===== src/rtl/fwd_hazard_ctrl_pkg.sv =====
// Shared encodings for the forwarding/hazard controller: operand source selects
// and controller state codes.
package fwd_hazard_ctrl_pkg;

  localparam logic [1:0] FWD_RF  = 2'd0;
  localparam logic [1:0] FWD_EXE = 2'd1;
  localparam logic [1:0] FWD_MEM = 2'd2;
  localparam logic [1:0] FWD_WB  = 2'd3;

  localparam logic [1:0] ST_IDLE     = 2'd0;
  localparam logic [1:0] ST_LU_STALL = 2'd1;
  localparam logic [1:0] ST_MEM_WAIT = 2'd2;

  // Load-use countdown width; LOAD_LAT is bounded to 1..15.
  localparam int CNT_W = 4;

endpackage


===== src/rtl/fwd_hazard_ctrl_src_mux.sv =====
// Priority forwarding mux for one operand: EXE > MEM > WB > register file.
// Register 0 never matches, so it always reads from the register file.
module fwd_src_mux
  import fwd_hazard_ctrl_pkg::*;
#(
  parameter int DATA_W = 32,
  parameter int REG_AW = 5,
  parameter int WB_FWD = 1
) (
  input  logic [REG_AW-1:0] src,
  input  logic              en,
  input  logic [DATA_W-1:0] rf_data,
  input  logic              exe_ok,
  input  logic [REG_AW-1:0] exe_dest,
  input  logic [DATA_W-1:0] exe_result,
  input  logic              mem_ok,
  input  logic [REG_AW-1:0] mem_dest,
  input  logic [DATA_W-1:0] mem_result,
  input  logic              wb_ok,
  input  logic [REG_AW-1:0] wb_dest,
  input  logic [DATA_W-1:0] wb_result,
  output logic [DATA_W-1:0] data,
  output logic [1:0]        sel
);

  function automatic logic hit(input logic ok, input logic [REG_AW-1:0] dest,
                               input logic [REG_AW-1:0] s);
    return ok && (dest == s) && (|dest);
  endfunction

  always_comb begin
    sel  = FWD_RF;
    data = rf_data;
    if (en) begin
      if (hit(exe_ok, exe_dest, src)) begin
        sel  = FWD_EXE;
        data = exe_result;
      end else if (hit(mem_ok, mem_dest, src)) begin
        sel  = FWD_MEM;
        data = mem_result;
      end else if ((WB_FWD != 0) && hit(wb_ok, wb_dest, src)) begin
        sel  = FWD_WB;
        data = wb_result;
      end
    end
  end

endmodule


===== src/rtl/fwd_hazard_ctrl.sv =====
// Operand forwarding, load-use stall/bubble generation, memory-wait freeze and
// a saturating count of lost cycles for the 5-stage pipeline.
module fwd_hazard_ctrl
  import fwd_hazard_ctrl_pkg::*;
#(
  parameter int DATA_W   = 32,
  parameter int REG_AW   = 5,
  parameter int LOAD_LAT = 1,
  parameter int WB_FWD   = 1,
  parameter int STAT_W   = 16
) (
  input  logic              clk,
  input  logic              rst,
  input  logic [REG_AW-1:0] id_src1,
  input  logic [REG_AW-1:0] id_src2,
  input  logic              id_use2,
  input  logic              id_st_en,
  input  logic [DATA_W-1:0] rf_data1,
  input  logic [DATA_W-1:0] rf_data2,
  input  logic [REG_AW-1:0] exe_dest,
  input  logic              exe_wb_en,
  input  logic              exe_mem_r_en,
  input  logic [DATA_W-1:0] exe_result,
  input  logic [REG_AW-1:0] mem_dest,
  input  logic              mem_wb_en,
  input  logic              mem_mem_r_en,
  input  logic [DATA_W-1:0] mem_result,
  input  logic              mem_ready,
  input  logic [REG_AW-1:0] wb_dest,
  input  logic              wb_wb_en,
  input  logic [DATA_W-1:0] wb_result,
  output logic [DATA_W-1:0] src1_out,
  output logic [DATA_W-1:0] src2_out,
  output logic [DATA_W-1:0] st_data_out,
  output logic [1:0]        fwd_sel1,
  output logic [1:0]        fwd_sel2,
  output logic              stall,
  output logic              bubble,
  output logic              freeze,
  output logic [STAT_W-1:0] stall_cnt
);

  logic [1:0]       state, state_n, saved, saved_n;
  logic [CNT_W-1:0] cnt, cnt_n;
  logic             boot;
  logic             exe_ok, mem_ok, hold, lu, exe_hit1, exe_hit2;

  function automatic logic [STAT_W-1:0] sat_inc(input logic [STAT_W-1:0] v);
    return (&v) ? v : v + 1'b1;
  endfunction

  // A load still in EXE has no data yet; a load in MEM only once the SRAM answers.
  assign exe_ok = exe_wb_en & ~exe_mem_r_en;
  assign mem_ok = mem_wb_en & ~(mem_mem_r_en & ~mem_ready);

  fwd_src_mux #(.DATA_W(DATA_W), .REG_AW(REG_AW), .WB_FWD(WB_FWD)) u_mux1 (
    .src(id_src1), .en(1'b1), .rf_data(rf_data1),
    .exe_ok(exe_ok), .exe_dest(exe_dest), .exe_result(exe_result),
    .mem_ok(mem_ok), .mem_dest(mem_dest), .mem_result(mem_result),
    .wb_ok(wb_wb_en), .wb_dest(wb_dest), .wb_result(wb_result),
    .data(src1_out), .sel(fwd_sel1)
  );

  fwd_src_mux #(.DATA_W(DATA_W), .REG_AW(REG_AW), .WB_FWD(WB_FWD)) u_mux2 (
    .src(id_src2), .en(id_use2), .rf_data(rf_data2),
    .exe_ok(exe_ok), .exe_dest(exe_dest), .exe_result(exe_result),
    .mem_ok(mem_ok), .mem_dest(mem_dest), .mem_result(mem_result),
    .wb_ok(wb_wb_en), .wb_dest(wb_dest), .wb_result(wb_result),
    .data(src2_out), .sel(fwd_sel2)
  );

  fwd_src_mux #(.DATA_W(DATA_W), .REG_AW(REG_AW), .WB_FWD(WB_FWD)) u_mux_st (
    .src(id_src2), .en(id_st_en), .rf_data(rf_data2),
    .exe_ok(exe_ok), .exe_dest(exe_dest), .exe_result(exe_result),
    .mem_ok(mem_ok), .mem_dest(mem_dest), .mem_result(mem_result),
    .wb_ok(wb_wb_en), .wb_dest(wb_dest), .wb_result(wb_result),
    .data(st_data_out), .sel()
  );

  assign exe_hit1 = exe_wb_en && (exe_dest == id_src1) && (|exe_dest);
  assign exe_hit2 = exe_wb_en && (exe_dest == id_src2) && (|exe_dest);
  assign lu       = exe_mem_r_en & (exe_hit1 | ((id_use2 | id_st_en) & exe_hit2));
  assign hold     = mem_mem_r_en & ~mem_ready;

  // Outputs stay low during reset and the cycle after it (boot).
  always_comb begin
    state_n = state;
    saved_n = saved;
    cnt_n   = cnt;
    stall   = 1'b0;
    bubble  = 1'b0;
    freeze  = 1'b0;
    if (!(rst || boot)) begin
      case (state)
        ST_IDLE: begin
          if (hold) begin
            freeze  = 1'b1;
            saved_n = ST_IDLE;
            state_n = ST_MEM_WAIT;
          end else if (lu) begin
            stall  = 1'b1;
            bubble = 1'b1;
            if (LOAD_LAT > 1) begin
              cnt_n   = CNT_W'(LOAD_LAT - 1);
              state_n = ST_LU_STALL;
            end
          end
        end
        ST_LU_STALL: begin
          if (hold) begin
            freeze  = 1'b1;
            saved_n = ST_LU_STALL;
            state_n = ST_MEM_WAIT;
          end else begin
            stall  = 1'b1;
            bubble = 1'b1;
            cnt_n  = cnt - 1'b1;
            if (cnt == CNT_W'(1)) state_n = ST_IDLE;
          end
        end
        ST_MEM_WAIT: begin
          if (mem_ready) state_n = saved;
          else           freeze  = 1'b1;
        end
        default: state_n = ST_IDLE;
      endcase
    end
  end

  always_ff @(posedge clk) begin
    if (rst) begin
      state     <= ST_IDLE;
      saved     <= ST_IDLE;
      cnt       <= '0;
      boot      <= 1'b1;
      stall_cnt <= '0;
    end else begin
      state <= state_n;
      saved <= saved_n;
      cnt   <= cnt_n;
      boot  <= 1'b0;
      if (stall | freeze) stall_cnt <= sat_inc(stall_cnt);
    end
  end

endmodule


===== config.mk =====
export PLATFORM = ihp-sg13g2
export DESIGN_NAME = fwd_hazard_ctrl
export DESIGN_NICKNAME = d
export VERILOG_FILES = /design/src/rtl/fwd_hazard_ctrl_pkg.sv /design/src/rtl/fwd_hazard_ctrl_src_mux.sv /design/src/rtl/fwd_hazard_ctrl.sv
export SDC_FILE = /design/constraint.sdc
export NUM_CORES = 1
export LEC_CHECK = 0
export CORE_MARGIN = 20
export CORE_UTILIZATION = 50
export CTS_CLUSTER_SIZE = 7
export DETAILED_ROUTE_END_ITERATION = 7
export DONT_BUFFER_PORTS = 1
export HOLD_SLACK_MARGIN = 0.02
export PLACE_DENSITY = 0.63
export SYNTH_ARGS = -nofsm -noshare
export SYNTH_HDL_FRONTEND = slang
export SYNTH_SLANG_ARGS = --single-unit

===== constraint.sdc =====
create_clock -name clk -period 1.5 [get_ports clk]
set_input_delay 0.15 -clock clk [delete_from_list [all_inputs] [get_ports clk]]
set_output_delay 0.15 -clock clk [all_outputs]
set_load 0.01 [all_outputs]

======== Word level (Yosys, flattened, before mapping) ========
Index checks and enable logic that the tools add are counted.
Widths: inputs -> output; s select.
cells by class
  bitwise logic cells ..................... 13
  eq/ne operators ......................... 13
  muxes and demuxes ....................... 33
  add/sub/neg operators ................... 2
  reduce and logical (&&, ||, !) cells .... 28
operator list
  cell                   number
  $mux 32                8
  $eq 5x5->1             6
  $mux 2                 13
  $add 16x1->16 const B  1
  $logic_and 1x1->1      16
  $reduce_and 16->1      1
  $reduce_or 5->1        3
  $mux 1                 8
  $reduce_and 4->1       2
  $ne 2x2->1 const B     3
  $pmux 2 s3             1
  $and 1x1->1            5
  $not 1->1              5
  $eq 4x1->1 const B     1
  $pmux 1 s2             2
  $pmux 2 s2             1
  $sub 4x1->4 const B    1
  $ne 3x3->1 const B     1
  $or 1x1->1             3
  $reduce_and 3->1       1
  $eq 2x1->1 const B     1
  $eq 2x2->1 const B     1
  $logic_not 2->1        1
  $reduce_and 2->1       1
  other kinds (3)        3
word-level totals
  input bits .............................. 195
  register bits after elaboration ......... 25

======== Longest topological paths before layout ========
Gate-level depths: netlist of the first run.
  word-level depth ........................ 12
  gate-level depth with buffers ........... 9
  gate-level depth less buffers ........... 6

======== Hierarchy ========
From an unflattened synthesis of the first run, not the netlist that was laid out.
second synthesis, totals
  cell total of the unflattened synthesis .. 947
  area, all modules ....................... 11064.3 um^2
by module, submodules not included
  module           sequential area each (um^2)  cells an instance  area each (um^2)  times used
  fwd_src_mux      0.0                          258                2776.7            3
  fwd_hazard_ctrl  1175.7                       173                2734.3            1

======== Least setup slack after synthesis of the first run ========
No wires, ideal clock.
  path kind ............................... input port to output port
  start point ............................. input port wb_dest[4]
  end point ............................... output port src1_out[10]
  arrival ................................. 1.143 ns
  path slack .............................. 0.207 ns
  buffers on the path ..................... 2
  data required time ...................... 1.350 ns
  cell stages on the path ................. 8
  path through ............................ xnor2_1 nand3_1 nor4_1 buf_2 buf_4 mux2_1 mux2_1 mux2_1
on the way
  cells in the longest elaborated chain, start to end .. 6
  elaborated cells between the ends (all ways) .. 7
  classes of those cells .................. eq/ne (1); mux (3); reduce/logical (3)
ends and longest elaborated chain
  item                   line                           RTL
  start: declaration     fwd_hazard_ctrl.sv:29          input logic [REG_AW-1:0] wb_dest,
  $eq 5x5->1             fwd_hazard_ctrl_src_mux.sv:28  return ok && (dest == s) && (|dest);
  $logic_and 1x1->1      fwd_hazard_ctrl_src_mux.sv:28
  $logic_and 1x1->1 (*)  fwd_hazard_ctrl_src_mux.sv:28
  $mux 32 (*)            fwd_hazard_ctrl_src_mux.sv:41  end else if ((WB_FWD != 0) && hit(wb_ok, wb_dest, src)) begin
  $mux 32 (*)            fwd_hazard_ctrl_src_mux.sv:38  end else if (hit(mem_ok, mem_dest, src)) begin
  $mux 32 (*)            fwd_hazard_ctrl_src_mux.sv:35  if (hit(exe_ok, exe_dest, src)) begin
  end: declaration       fwd_hazard_ctrl.sv:32          output logic [DATA_W-1:0] src1_out,
Mark *: on every way between the ends. The rest lies on a longest branch, timed or not.

======== Final worst setup path of the first run ========
  start point ............................. input port wb_dest[3]
  end point ............................... output port st_data_out[11]
on the way
  cells in the longest elaborated chain, start to end .. 7
  elaborated cells between the ends (all ways) .. 8
  classes of those cells .................. eq/ne (1); mux (4); reduce/logical (3)
ends and longest elaborated chain
  item                   line                           RTL
  $eq 5x5->1             fwd_hazard_ctrl_src_mux.sv:28
  $logic_and 1x1->1      fwd_hazard_ctrl_src_mux.sv:28
  $logic_and 1x1->1 (*)  fwd_hazard_ctrl_src_mux.sv:28
  $mux 32 (*)            fwd_hazard_ctrl_src_mux.sv:41
  $mux 32 (*)            fwd_hazard_ctrl_src_mux.sv:38
  $mux 32 (*)            fwd_hazard_ctrl_src_mux.sv:35
  $mux 32 (*)            fwd_hazard_ctrl_src_mux.sv:34  if (en) begin
  end: declaration       fwd_hazard_ctrl.sv:34          output logic [DATA_W-1:0] st_data_out,
Marked as above.

==> results.md, run 1 <==
Floorplanning:
- The floorplan step set the die width to 172 um.
- In this run the standard cell core region covers 17000 um2.
- The vertical die dimension is 172 um.
- The floorplan step defined a die boundary enclosing 29700 um2.
- In this run the count of I/O pins placed on the die edge is 314.
- The number of tap cells inserted is 0.
- The count of standard-cell rows is 34.
- Once the floorplan was initialized, standard cells occupied 51.5% of the core.

Detailed routing:
- The wire length reported by the detailed router is 29500 um.
- The via count normalized by instance count is 7.15.
- In the routed design, unresolved DRC markers number 0.
- The per-cell routed wire length is 38.2 um.
- The count of antenna-violating nets left after detailed routing is 0.
- The detailed router placed 5511 vias in this run.
- The first-pass iteration count of the detailed router is 5.
- After the first detailed-routing iteration, the DRC count stood at 354.

Yosys:
- The sequential fraction of the synthesis area is 13.5%.
- The average instance area after synthesis is 12.6 um2.
- Summing the areas of all compound-gate instances in the mapped netlist gives 25.6% of the synthesized area.
- In this run the cell area of the synthesized design comes to 8740 um2.
- For this run, the number of Yosys warnings is 1.
- The post-synthesis share of cell area spent on and, or, nand and nor gates is 19.7%.
- The post-synthesis mux area share is 27.4%.
- The distinct cell type count of the synthesized netlist is 33.
- After synthesis the netlist holds a flip-flop and latch count of 24.
- The area share of xor/xnor cells in the synthesized design is 5.65%.
- The dominant combinational cell family by area after synthesis is multiplexers.
- The synthesized instance count is 694.

Pwr:
- The worst vdd rail ir drop is 3.62 mV.
- In this run the power density over the cells is 182 nW/um2.
- Summed over all cells, the static leakage comes to 0.504 uW.

STA:
- For the pin with the worst max-slew slack, the measured transition is 0.297 ns.
- The number of slew-limit violations in the final report is 0.
- The accumulated negative setup slack is 0 ns.
- The tightest slew margin relative to the limit is 88.2%.
- The maximum achievable frequency is 0.680 GHz.
- The post-route clock skew is 0.00412 ns.
- Setup violations remaining at the end of the flow were counted as 0.
- Setup repair after global routing could not meet its margin everywhere.
- The max-fanout violation count was 0.
- In the post-route analysis, the smallest setup slack over all paths is 0.0302 ns.
- The number of hold violations in the final report was 0.
- The final critical-path required period is 1.47 ns.
- In the finished design, the share of the clock period the worst path needs comes to 98.0%.

Clocking:
- The root buffer cell chosen for the clock tree is sg13g2_buf_4.
- The later pin in the worst-skew pair is clocked with a latency of 0.19 ns.
- Clock tree synthesis inserted a total of 5 buffers.
- Clock-pin slew was measured on the worst setup and hold paths at 0.04 ns.
- The clock tree from TritonCTS is built.
- The tree built by TritonCTS fans out to 24 sinks.
- The H-tree was split into 2 levels.
- The number of buffers on the longest clock path is 2.

Run:
- The number of max-capacitance violations reported is 0.

Critical path:
- The data arrival time at the worst-slack endpoint is 1.32 ns.
- Traced cell by cell, the critical path runs through or4_1 > o21ai_1 > nor4_1 > buf_2 > buf_8 > buf_8 > mux2_1 > nor2_2 > o21ai_1.
- The endpoint of the most critical register-to-register path is stall_cnt[7]$_SDFFE_PP0P_.
- The register-to-register path setup slack is 0.12 ns.
- The startpoint of the lowest-slack register-to-register path is state[1]$_SDFFE_PP0P_.
- The largest fanout of any net on the critical path is 8.
- On the worst path, the slowest cell contributes a delay of 0.24 ns.
- For the worst setup path, the data required time is 1.35 ns.
- STA classifies the critical path startpoint as a primary input.
- The depth of the worst register-to-register path is 7.
- The largest individual stage delay along the critical path comes from the cell sg13g2_o21ai_1.
- The kind of end point of the critical path is a primary output.
- The worst setup path is of the primary input to primary output kind.

Global route:
- The Metal3 usage in global routing is 20.2%.
- In this run the most used layer during global routing was Metal2.
- The number of antenna violations at the first check in global routing is 0.
- Entering global routing, the biggest net connects 35 pins.
- The wire length of the first global-routing pass is 41500 um.
- For this run the aggregate overflow at the end of global routing stands at 0.
- Global routing consumed, on the Metal4 layer, 0.715% of the routing resources.
- In the global route stage, Metal2 resource usage came out at 30.4%.
- The global-route total usage across every layer is 12.5%.
- The via count of the first global-routing pass is 5288.

Cells and area:
- The post-synthesis to final-layout area growth is 11.6%.
- In the final layout, the multi-input gates occupy 6890 um2.
- The layout net count is 968.
- The number of antenna diodes in the final layout is 0.
- The sequential standard cell area is 1180 um2.
- The layout has 973 filler cells.
- The share of cells above drive strength 1 is 9.99%.

Placement:
- Input and output buffers added on the ports amount to 0.
- The sum of net half-perimeters after detailed placement is 24700 um.
- At the placement stage, the worst setup path has a slack of -0.0116 ns.
- The final weighted congestion of routability-driven global placement is 0.703.

Min path:
- The startpoint of the lowest-slack hold path is rst.
- The end point of the worst hold path is stall_cnt[7]$_SDFFE_PP0P_.
- The number of cells traversed by the worst hold path is 2.
- The worst hold path belongs to the class primary input to register.

Status:
- The run finished with clean final reports.
logic make-up (layout without fill, tap and decap cells):
family / count (synthesis) / after routing
multiplexers: 132 / 132
AO/OA/AOI/OAI: 228 / 228
XOR/XNOR: 34 / 34
buffers and inverters: 86 / 140
AND/OR/NAND/NOR: 189 / 189
other: 1 / 24
flip-flops: 24 / 24
critical path: cells and delay by family:
kind | cells | cell delay (ns)
AOI/OAI and AO/OA | 2 | 0.37
buffers and inverters | 3 | 0.33
and+or+nand+nor | 3 | 0.31
muxes | 1 | 0.14
layout make-up:
cell class	instances	share of cell area, %
multi-input combinational	583	70.7
timing repair buffer	117	13.7
sequential	24	12.1
tie	24	1.79
clock buffer	5	0.744
inverter	18	1.00
power by group:
group / internal, uW / total (uW) / switching [uW]
Clock: 123 / 264 / 140
Sequential: 865 / 865 / 0.692
Combinational: 299 / 641 / 343
worst max-delay path by stage:
| stage | slack (ns) | end | cells after the start | start |
|---|---|---|---|---|
| after floorplan | 0.21 | src1_out[10] | 8 | wb_dest[4] |
| after global placement | 0.008 | src1_out[14] | 9 | wb_dest[4] |
| after detailed placement | -0.01 | src2_out[22] | 8 | id_src2[2] |
| after CTS | 0.008 | src1_out[14] | 9 | wb_dest[4] |
| after global routing | -0.01 | src2_out[3] | 10 | id_src2[3] |
| final | 0.03 | st_data_out[11] | 9 | wb_dest[3] |
layer usage:
| metal | share of wire (%) | wire length (um) |
|---|---|---|
| Metal4 | 4.5 | 1310 |
| Metal3 | 47 | 13900 |
| Metal5 | 0.15 | 44 |
| Metal2 | 48 | 14200 |
sequential cells by signal (all words and copies together), names as in the netlist:
signal and flops:
stall_cnt 16, saved 1, cnt 4, boot 1
state 2
metrics by stage:
stage	utilization, %	total power, uW	instance area (um2)	hold slack (ns)	std cells
after floorplan	-	1360	8910	0.182	717
after CTS	56.7	1770	9620	0.118	763
after global placement	56.0	1480	9500	0.197	754
after global routing	57.5	1850	9750	0.115	771
final	57.5	1770	9750	0.119	771
after detailed placement	56.1	1490	9510	0.197	756
cells in the final DEF, fill, tap and decap left out, types with 5 or more instances in the layout:
cell and instances:
sg13g2_tiehi 24, sg13g2_xnor2_1 14, sg13g2_nand2_1 5, sg13g2_a21o_1 8, sg13g2_buf_8 19, sg13g2_nand2b_1 5, sg13g2_nor2_1 46, sg13g2_nand3_1 15
sg13g2_nand4_1 9, sg13g2_a221oi_1 5, sg13g2_nor3_1 7, sg13g2_a22oi_1 65, sg13g2_nor2_2 6, sg13g2_nor4_1 6, sg13g2_xor2_1 20, sg13g2_dfrbpq_1 24
sg13g2_and2_1 66, sg13g2_o21ai_1 135, sg13g2_buf_1 56, sg13g2_buf_2 30, sg13g2_mux2_1 132, sg13g2_nor2b_1 6, sg13g2_and4_1 5, sg13g2_inv_1 18
sg13g2_a21oi_1 15, sg13g2_buf_4 14
synthesized netlist by cell type (all sizes together):
cell    count  area share [%]
o21ai     135              14
mux2      132              27
buf        68             6.9
and2       66             6.9
a22oi      65             8.1
nor2       52             4.4
dfrbpq     24              13
xor2       20             3.3
inv        18             1.1
a21oi      15             1.6
nand3      15             1.6
xnor2      14             2.3
nand4       9             1.1
nor3        9             1.0
a21o        8             1.2
nor2b       8            0.87
nor4        8             1.1
and4        6             1.0
a221oi      5            0.83
nand2       5            0.42
nand2b      5            0.52
and3        2            0.29
or4         2            0.33
or2         1            0.10
or3         1            0.15
tiehi       1           0.083
timing repair:
action | 4_1_cts | 5_1_grt
endpoints found under the setup margin | 2 | 67
hold endpoints to repair | 18 | 0
hold buffers | 2 | 0
setup buffers | 0 | 6
resized for setup | 1 | 16
pin swaps | 0 | 17
Power figures use the tool's default switching activity.
==> inputs of run 2 (changes only) <==
CORE_UTILIZATION = 65   (was 50)
PLACE_DENSITY = 0.79   (was 0.63)
==> run 2 against run 1 <==
Effect of this change:
- the flow now finishes with violations (negative setup slack)
- first-iteration DRC count up 61%
- count of clock-buffer cells in the layout is the same
- power fell by 0.56%
- die area shrank 18%
- clock power barely moved
- combinational power fell by 1%
- clock skew decreased by 0.0029 ns
- sequential share of layout area rose by 0.28 points
- fmax shrank 2.2%
- register-to-register slack lost 0.03 ns
- largest cell class unchanged
==> results.md, run 2 (synthesized netlist as in run 1, its figures left out) <==
STA:
- The final period utilization came to 100% (was 98.0%).
- The maximum achievable frequency is 0.666 GHz (was 0.680 GHz).
- The worst setup margin was -0.00218 ns (was 0.0302 ns).
- The accumulated negative setup slack is -0.00218 ns (was 0 ns).
- The max-fanout violation count is 0 (unchanged).
- RSZ-0062 raised after global routing: true (unchanged).
- The tightest slew margin relative to the limit is 87.1% (was 88.2%).
- The number of slew-limit violations in the final report is 0 (unchanged).
- The post-route clock skew is 0.00118 ns (was 0.00412 ns).
- The slew at the pin with the worst max-slew slack is 0.323 ns (was 0.297 ns).
- The final critical-path required period is 1.50 ns (was 1.47 ns).
- The number of hold violations in the final report is 0 (unchanged).
- The final-report setup violation count came to 1 (was 0).

Detailed routing:
- The wire length reported by the detailed router came to 30000 um (was 29500 um).
- The via count normalized by instance count is 7.70 (was 7.15).
- The via count is 5906 (was 5511).
- The final routed DRC violation total is 0 (unchanged).
- The first-pass iteration count of the detailed router is 5 (unchanged).
- The number of DRC markers in iteration 0 was 569 (was 354).
- The count of antenna-violating nets left after detailed routing is 0 (unchanged).
- The per-cell routed wire length is 39.1 um (was 38.2 um).

Pwr:
- The total leakage power is 0.255 uW (was 0.504 uW).
- The cell area power density is 185 nW/um2 (was 182 nW/um2).
- The worst vdd rail ir drop is 3.06 mV (was 3.62 mV).

Floorplanning:
- The count of standard-cell rows came to 29 (was 34).
- The number of tap cells inserted is 0 (unchanged).
- The die outline width is 156 um (was 172 um).
- The core area is 12700 um2 (was 17000 um2).
- The die outline area was 24300 um2 (was 29700 um2).
- The vertical die dimension came to 156 um (was 172 um).
- The initial standard-cell utilization of the core is 68.9% (was 51.5%).
- The boundary pin count is 314 (unchanged).

Placement:
- The count of buffers inserted at the top-level ports came to 0 (unchanged).
- The final weighted congestion of routability-driven global placement is 0.682 (was 0.703).
- The sum of net half-perimeters after detailed placement is 25100 um (was 24700 um).
- The placement-stage worst setup slack is -0.108 ns (was -0.0116 ns).

Cells and area:
- The count of filler cells inserted in the layout is 590 (was 973).
- The post-synthesis to final-layout area growth was 9.07% (was 11.6%).
- The flip-flop count of the largest register, all copies and words added is 16 (unchanged).
- The top register by number of flip-flops is stall_cnt (unchanged).
- The layout net count is 964 (was 968).
- The most common cell after layout, fill and taps aside was sg13g2_o21ai_1 (unchanged).
- The number of inserted diodes was 0 (unchanged).
- The sequential standard cell area is 1180 um2 (unchanged).
- Top Registers: stall_cnt: 16 flops, cnt: 4 flops, state: 2 flops (unchanged).
- The share of cells above drive strength 1 is 8.21% (was 9.99%).
- Most used cells in the layout excluding fill and tap cells: 135 x sg13g2_o21ai_1, 132 x sg13g2_mux2_1, 66 x sg13g2_and2_1 (unchanged).
- The multi-input combinational cell area is 6910 um2 (was 6890 um2).
- The final standard cell utilization of the core is 75.2% (was 57.5%).

Global route:
- The via count of the first global-routing pass is 5307 (was 5288).
- The global-route total usage across every layer came to 15.5% (was 12.5%).
- The aggregate global routing overflow is 0 (unchanged).
- The most utilized layer in the global route result is Metal2 (unchanged).
- The number of antenna violations at the first check in global routing came to 0 (unchanged).
- The Metal3 usage in global routing is 24.5% (was 20.2%).
- The maximum number of pins on one net before global-route repair was 35 (unchanged).
- The Metal2 demand-to-capacity share in global routing was 38.0% (was 30.4%).
- The routing usage on Metal4 came to 1.03% (was 0.715%).
- The wire length of the first global-routing pass is 42000 um (was 41500 um).

Clocking:
- The clock tree from TritonCTS is built (unchanged).
- The number of buffers on the longest clock path is 2 (unchanged).
- The total clock buffers created by CTS is 5 (unchanged).
- The depth of the CTS H-tree is 2 (unchanged).
- The clock tree root buffer cell is sg13g2_buf_4 (unchanged).
- The clock latency on the worst-skew pair is 0.19 ns (about the same).
- The clock net sink count is 24 (unchanged).
- The CTS clock-pin slew for the worst setup and hold paths is 0.04 ns (about the same).

Status:
- Status: complete, but fails checks (was finished clean).
- The final reports fail on negative setup slack.

Critical path:
- The type of the worst setup path is primary input to primary output (unchanged).
- The largest fanout of any net on the critical path is 8 (unchanged).
- The data arrival time at the worst-slack endpoint is 1.35 ns (was 1.32 ns).
- The category of the worst setup path launch point is a primary input (unchanged).
- The required time reported for the critical path endpoint is 1.35 ns (about the same).
- The kind of end point of the critical path is a primary output (unchanged).

Min path:
- The worst hold-check path type is primary input to register (unchanged).

Run:
- The number of max-capacitance violations reported was 0 (unchanged).
## run 2: cell types whose count changed in the layout (fill, tap and decap cells not counted), sizes merged
cell | before | now
buf | 120 | 113
dlygate4sd3 | 2 | 5
## run 2: cell type report
class | count | area share, %
clock buffers | 5 | 0.761
tie cells | 24 | 1.83
inverters | 18 | 1.03
multi-input cells | 583 | 72.4
repair buffers | 113 | 11.6
flip-flops and latches | 24 | 12.3
## run 2: repair_timing
action | CTS | global route
gates resized for setup | 5 | 17
endpoints found under the hold margin | 7 | 8
pin swaps | 4 | 10
endpoints found under the setup margin | 39 | 87
hold buffers | 3 | 2
setup buffers | 0 | 2
## run 2: worst max-delay path, cell delays in order
cell             delay [ns]
sg13g2_nor4_1          0.19
sg13g2_nand2b_1        0.15
sg13g2_and4_2          0.16
sg13g2_nor2_1          0.12
sg13g2_buf_2           0.16
sg13g2_buf_4           0.15
sg13g2_o21ai_1         0.06
sg13g2_o21ai_1         0.21
## run 2: worst paths after layout
path / startpoint / to / slack [ns] / cells past startpoint
worst max register to register: boot$_DFF_P_ / stall_cnt[8]$_SDFFE_PP0P_ / 0.09 / 7
worst min-delay path: rst / stall_cnt[11]$_SDFFE_PP0P_ / 0.12 / 2
worst max-delay path: exe_dest[3] / src2_out[10] / -0.002 / 8
worst min register to register: saved[0]$_SDFFE_PP0P_ / saved[0]$_SDFFE_PP0P_ / 0.31 / 2
## run 2: where the power goes
| group | total (uW) | switching [uW] | internal [uW] |
|---|---|---|---|
| sequential | 867 | 1.69 | 865 |
| combinational | 632 | 351 | 281 |
| clock | 262 | 139 | 123 |
| total | 1760 | 491 | 1270 |
## run 2: through the flow
stage,hold slack (ns),total power [uW],std cells,area (um2)
after floorplan,0.182,1360,717,8910
after global placement,0.192,1450,754,9270
after detailed placement,0.190,1480,755,9280
after CTS,0.0203,1740,763,9420
after global routing,0.111,1830,767,9530
final,0.117,1760,767,9530
## run 2: per-layer routing
layer | vias up | wire (um) | part of all wire (%)
Metal1 | 2663 | - | -
Metal3 | 431 | 13800 | 46
Metal5 | - | 146 | 0.49
Metal4 | 16 | 2310 | 7.7
Metal2 | 2796 | 13700 | 46
==> inputs of run 3 (changes only) <==
PLACE_DENSITY = 0.89   (was 0.79)
==> run 3 against run 2 <==
Effect of this change:
- the flow still finishes with violations (negative setup slack)
- wire length grew 4.8%
- sequential power is essentially flat
- die area is the same
- cell area grew 3.7%
- count of clock-buffer cells in the layout is the same
- largest cell class unchanged
==> results.md, run 3 (synthesized netlist as in run 1, its figures left out) <==
Status:
- Violated checks: negative setup slack (unchanged).
- Status: complete, but fails checks (unchanged).

Critical path:
- The endpoint of the most critical register-to-register path is stall_cnt[9]$_SDFFE_PP0P_ (was stall_cnt[8]$_SDFFE_PP0P_).
- The data arrival time at the worst-slack endpoint came to 1.38 ns (was 1.35 ns).
- The library cell appearing most often on the critical path is sg13g2_mux2_1 (was sg13g2_o21ai_1).
- Cells along the critical path: or4_1 > o21ai_1 > nor4_2 > buf_2 > buf_8 > buf_16 > mux2_1 > mux2_1 > mux2_1 (was nor4_1 > nand2b_1 > and4_2 > nor2_1 > buf_2 > buf_4 > o21ai_1 > o21ai_1).
- The buffering stage count on the worst path with inverters included is 3 (was 2).
- The cell at the slowest stage of the critical path is sg13g2_o21ai_1 (unchanged).
- The register-to-register path setup slack is 0.04 ns (was 0.09 ns).
- The largest fanout of any net on the critical path was 8 (unchanged).
- The startpoint of the lowest-slack register-to-register path is state[1]$_SDFFE_PP0P_ (was boot$_DFF_P_).
- The number of gates on the worst path with buffers counted is 9 (was 8).
- The largest delay contributor family on the critical path is multiplexers (was simple AND/OR/NAND/NOR gates).
- The largest stage delay on the critical path was 0.20 ns (was 0.21 ns).
- The required time reported for the critical path endpoint is 1.35 ns (about the same).
- The first element of the critical path is wb_dest[3] (was exe_dest[3]).
- The type of the worst setup path was primary input to primary output (unchanged).
- The kind of end point of the critical path was a primary output (unchanged).
- The depth of the worst register-to-register path is 8 (was 7).
- The capture point of the critical path is src1_out[13] (was src2_out[10]).
- The category of the worst setup path launch point is a primary input (unchanged).

Cells and area:
- The number of inserted diodes is 0 (unchanged).
- The layout net count is 983 (was 964).
- Most used cells in the layout excluding fill and tap cells: 135 x sg13g2_o21ai_1, 131 x sg13g2_mux2_1, 70 x sg13g2_buf_1 (was 135 x sg13g2_o21ai_1, 132 x sg13g2_mux2_1, 66 x sg13g2_and2_1).
- The count of filler cells inserted in the layout is 513 (was 590).
- The most common cell after layout, fill and taps aside was sg13g2_o21ai_1 (unchanged).
- The top register by number of flip-flops is stall_cnt (unchanged).
- The share of cells above drive strength 1 is 10.7% (was 8.21%).
- Top Registers: stall_cnt: 16 flops, cnt: 4 flops, state: 2 flops (unchanged).
- The flip-flop count of the largest register, all copies and words added came to 16 (unchanged).
- The post-synthesis to final-layout area growth came to 13.1% (was 9.07%).

STA:
- The worst hold margin is 0.0195 ns (was 0.117 ns).
- The number of slew-limit violations in the final report is 0 (unchanged).
- The slew at the pin with the worst max-slew slack is 0.327 ns (was 0.323 ns).
- The worst setup margin is -0.0342 ns (was -0.00218 ns).
- The max-fanout violation count was 0 (unchanged).
- The accumulated negative setup slack was -0.110 ns (was -0.00218 ns).
- RSZ-0062 raised after global routing: true (unchanged).
- The number of hold violations in the final report is 0 (unchanged).
- The final-report setup violation count is 6 (was 1).
- The maximum achievable frequency is 0.652 GHz (was 0.666 GHz).
- The final period utilization was 102% (was 100%).
- The final critical-path required period was 1.53 ns (was 1.50 ns).
- The tightest slew margin relative to the limit is 86.9% (was 87.1%).
- The post-route clock skew is 0.00487 ns (was 0.00118 ns).

Floorplanning:
- The boundary pin count is 314 (unchanged).
- The core area is 12700 um2 (unchanged).
- The vertical die dimension is 156 um (unchanged).
- The die outline width is 156 um (unchanged).
- The die outline area is 24300 um2 (unchanged).
- The number of tap cells inserted is 0 (unchanged).
- The initial standard-cell utilization of the core is 68.9% (unchanged).
- The count of standard-cell rows is 29 (unchanged).

Global route:
- The wire length of the first global-routing pass was 43600 um (was 42000 um).
- The aggregate global routing overflow is 0 (unchanged).
- The maximum number of pins on one net before global-route repair came to 35 (unchanged).
- The global-route total usage across every layer was 16.0% (was 15.5%).
- The most utilized layer in the global route result is Metal2 (unchanged).
- The routing usage on Metal4 was 1.54% (was 1.03%).
- The via count of the first global-routing pass is 5560 (was 5307).
- The Metal2 demand-to-capacity share in global routing is 41.0% (was 38.0%).
- The Metal3 usage in global routing is 23.7% (was 24.5%).
- The number of antenna violations at the first check in global routing came to 0 (unchanged).

Detailed routing:
- The final routed DRC violation total came to 0 (unchanged).
- The first-pass iteration count of the detailed router is 6 (was 5).
- The count of antenna-violating nets left after detailed routing is 0 (unchanged).
- The wire length reported by the detailed router is 31500 um (was 30000 um).
- The via count was 6367 (was 5906).
- The via count normalized by instance count is 8.10 (was 7.70).
- The number of DRC markers in iteration 0 was 748 (was 569).
- The per-cell routed wire length was 40.0 um (was 39.1 um).

Clocking:
- The clock net sink count is 24 (unchanged).
- The clock latency on the worst-skew pair is 0.19 ns (about the same).
- The CTS clock-pin slew for the worst setup and hold paths is 0.05 ns (was 0.04 ns).
- The total clock buffers created by CTS is 5 (unchanged).
- The clock tree from TritonCTS is built (unchanged).
- The clock tree root buffer cell is sg13g2_buf_4 (unchanged).
- The depth of the CTS H-tree is 2 (unchanged).
- The number of buffers on the longest clock path came to 2 (unchanged).

Placement:
- The sum of net half-perimeters after detailed placement is 25400 um (was 25100 um).
- The count of buffers inserted at the top-level ports was 0 (unchanged).
- The final weighted congestion of routability-driven global placement is 0.685 (was 0.682).
- The placement-stage worst setup slack came to -0.0350 ns (was -0.108 ns).

Pwr:
- The cell area power density was 183 nW/um2 (was 185 nW/um2).
- The total leakage power is 0.255 uW (about the same).
- The worst vdd rail ir drop is 2.62 mV (was 3.06 mV).

Run:
- The number of max-capacitance violations reported is 0 (unchanged).

Min path:
- The worst hold-check path type is primary input to register (unchanged).
==> run 3: cell types whose count changed in the layout (fill, tap and decap cells not counted), sizes merged <==
cell / delta
buf: +20
dlygate4sd3: -1
==> run 3: through the flow <==
stage	std cells	utilization (%)	total power, uW	cell area, um2
2_1_floorplan	717	-	1360	8910
6_report	786	78.0	1800	9880
3_5_place_dp	759	74.0	1490	9390
3_3_place_gp	759	74.0	1460	9390
4_1_cts	769	75.4	1760	9560
5_1_grt	786	78.0	1870	9880
==> run 3: worst min-delay path by stage <==
stage / cells after the start / slack, ns / from / to
after detailed placement: 0 / 0.19 / rst / boot$_DFF_P_
after global placement: 0 / 0.19 / rst / boot$_DFF_P_
final: 1 / 0.02 / rst / stall_cnt[12]$_SDFFE_PP0P_
after floorplan: 0 / 0.18 / rst / boot$_DFF_P_
after CTS: 1 / 0.02 / rst / stall_cnt[4]$_SDFFE_PP0P_
after global routing: 1 / 0.03 / rst / stall_cnt[12]$_SDFFE_PP0P_
==> run 3: repair_timing <==
action | in CTS | in global routing
setup buffers | 3 | 15
gates resized for setup | 4 | 40
pin swaps | 1 | 21
hold endpoints to repair | 8 | 7
hold buffers | 2 | 2
setup endpoints to repair | 32 | 89
==> run 3: layer usage <==
metal | wire [um] | up-vias
Metal5 | 85 | -
Metal4 | 3730 | 11
Metal3 | 13500 | 642
Metal2 | 14100 | 3009
Metal1 | - | 2705
==> run 3: cell type report <==
cell class | instances | area, um2 | share of cell area (%)
clock buffers | 5 | 72.6 | 0.734
inverters | 18 | 98.0 | 0.991
multi-input cells | 583 | 6930 | 70.2
tie cells | 24 | 174 | 1.76
repair buffers | 132 | 1430 | 14.5
flip-flops and latches | 24 | 1180 | 11.9
==> run 3: report_power, final <==
group / total [uW] / switching [uW] / internal, uW
registers: 867 / 2.83 / 864
clock network: 268 / 145 / 123
logic: 669 / 368 / 301
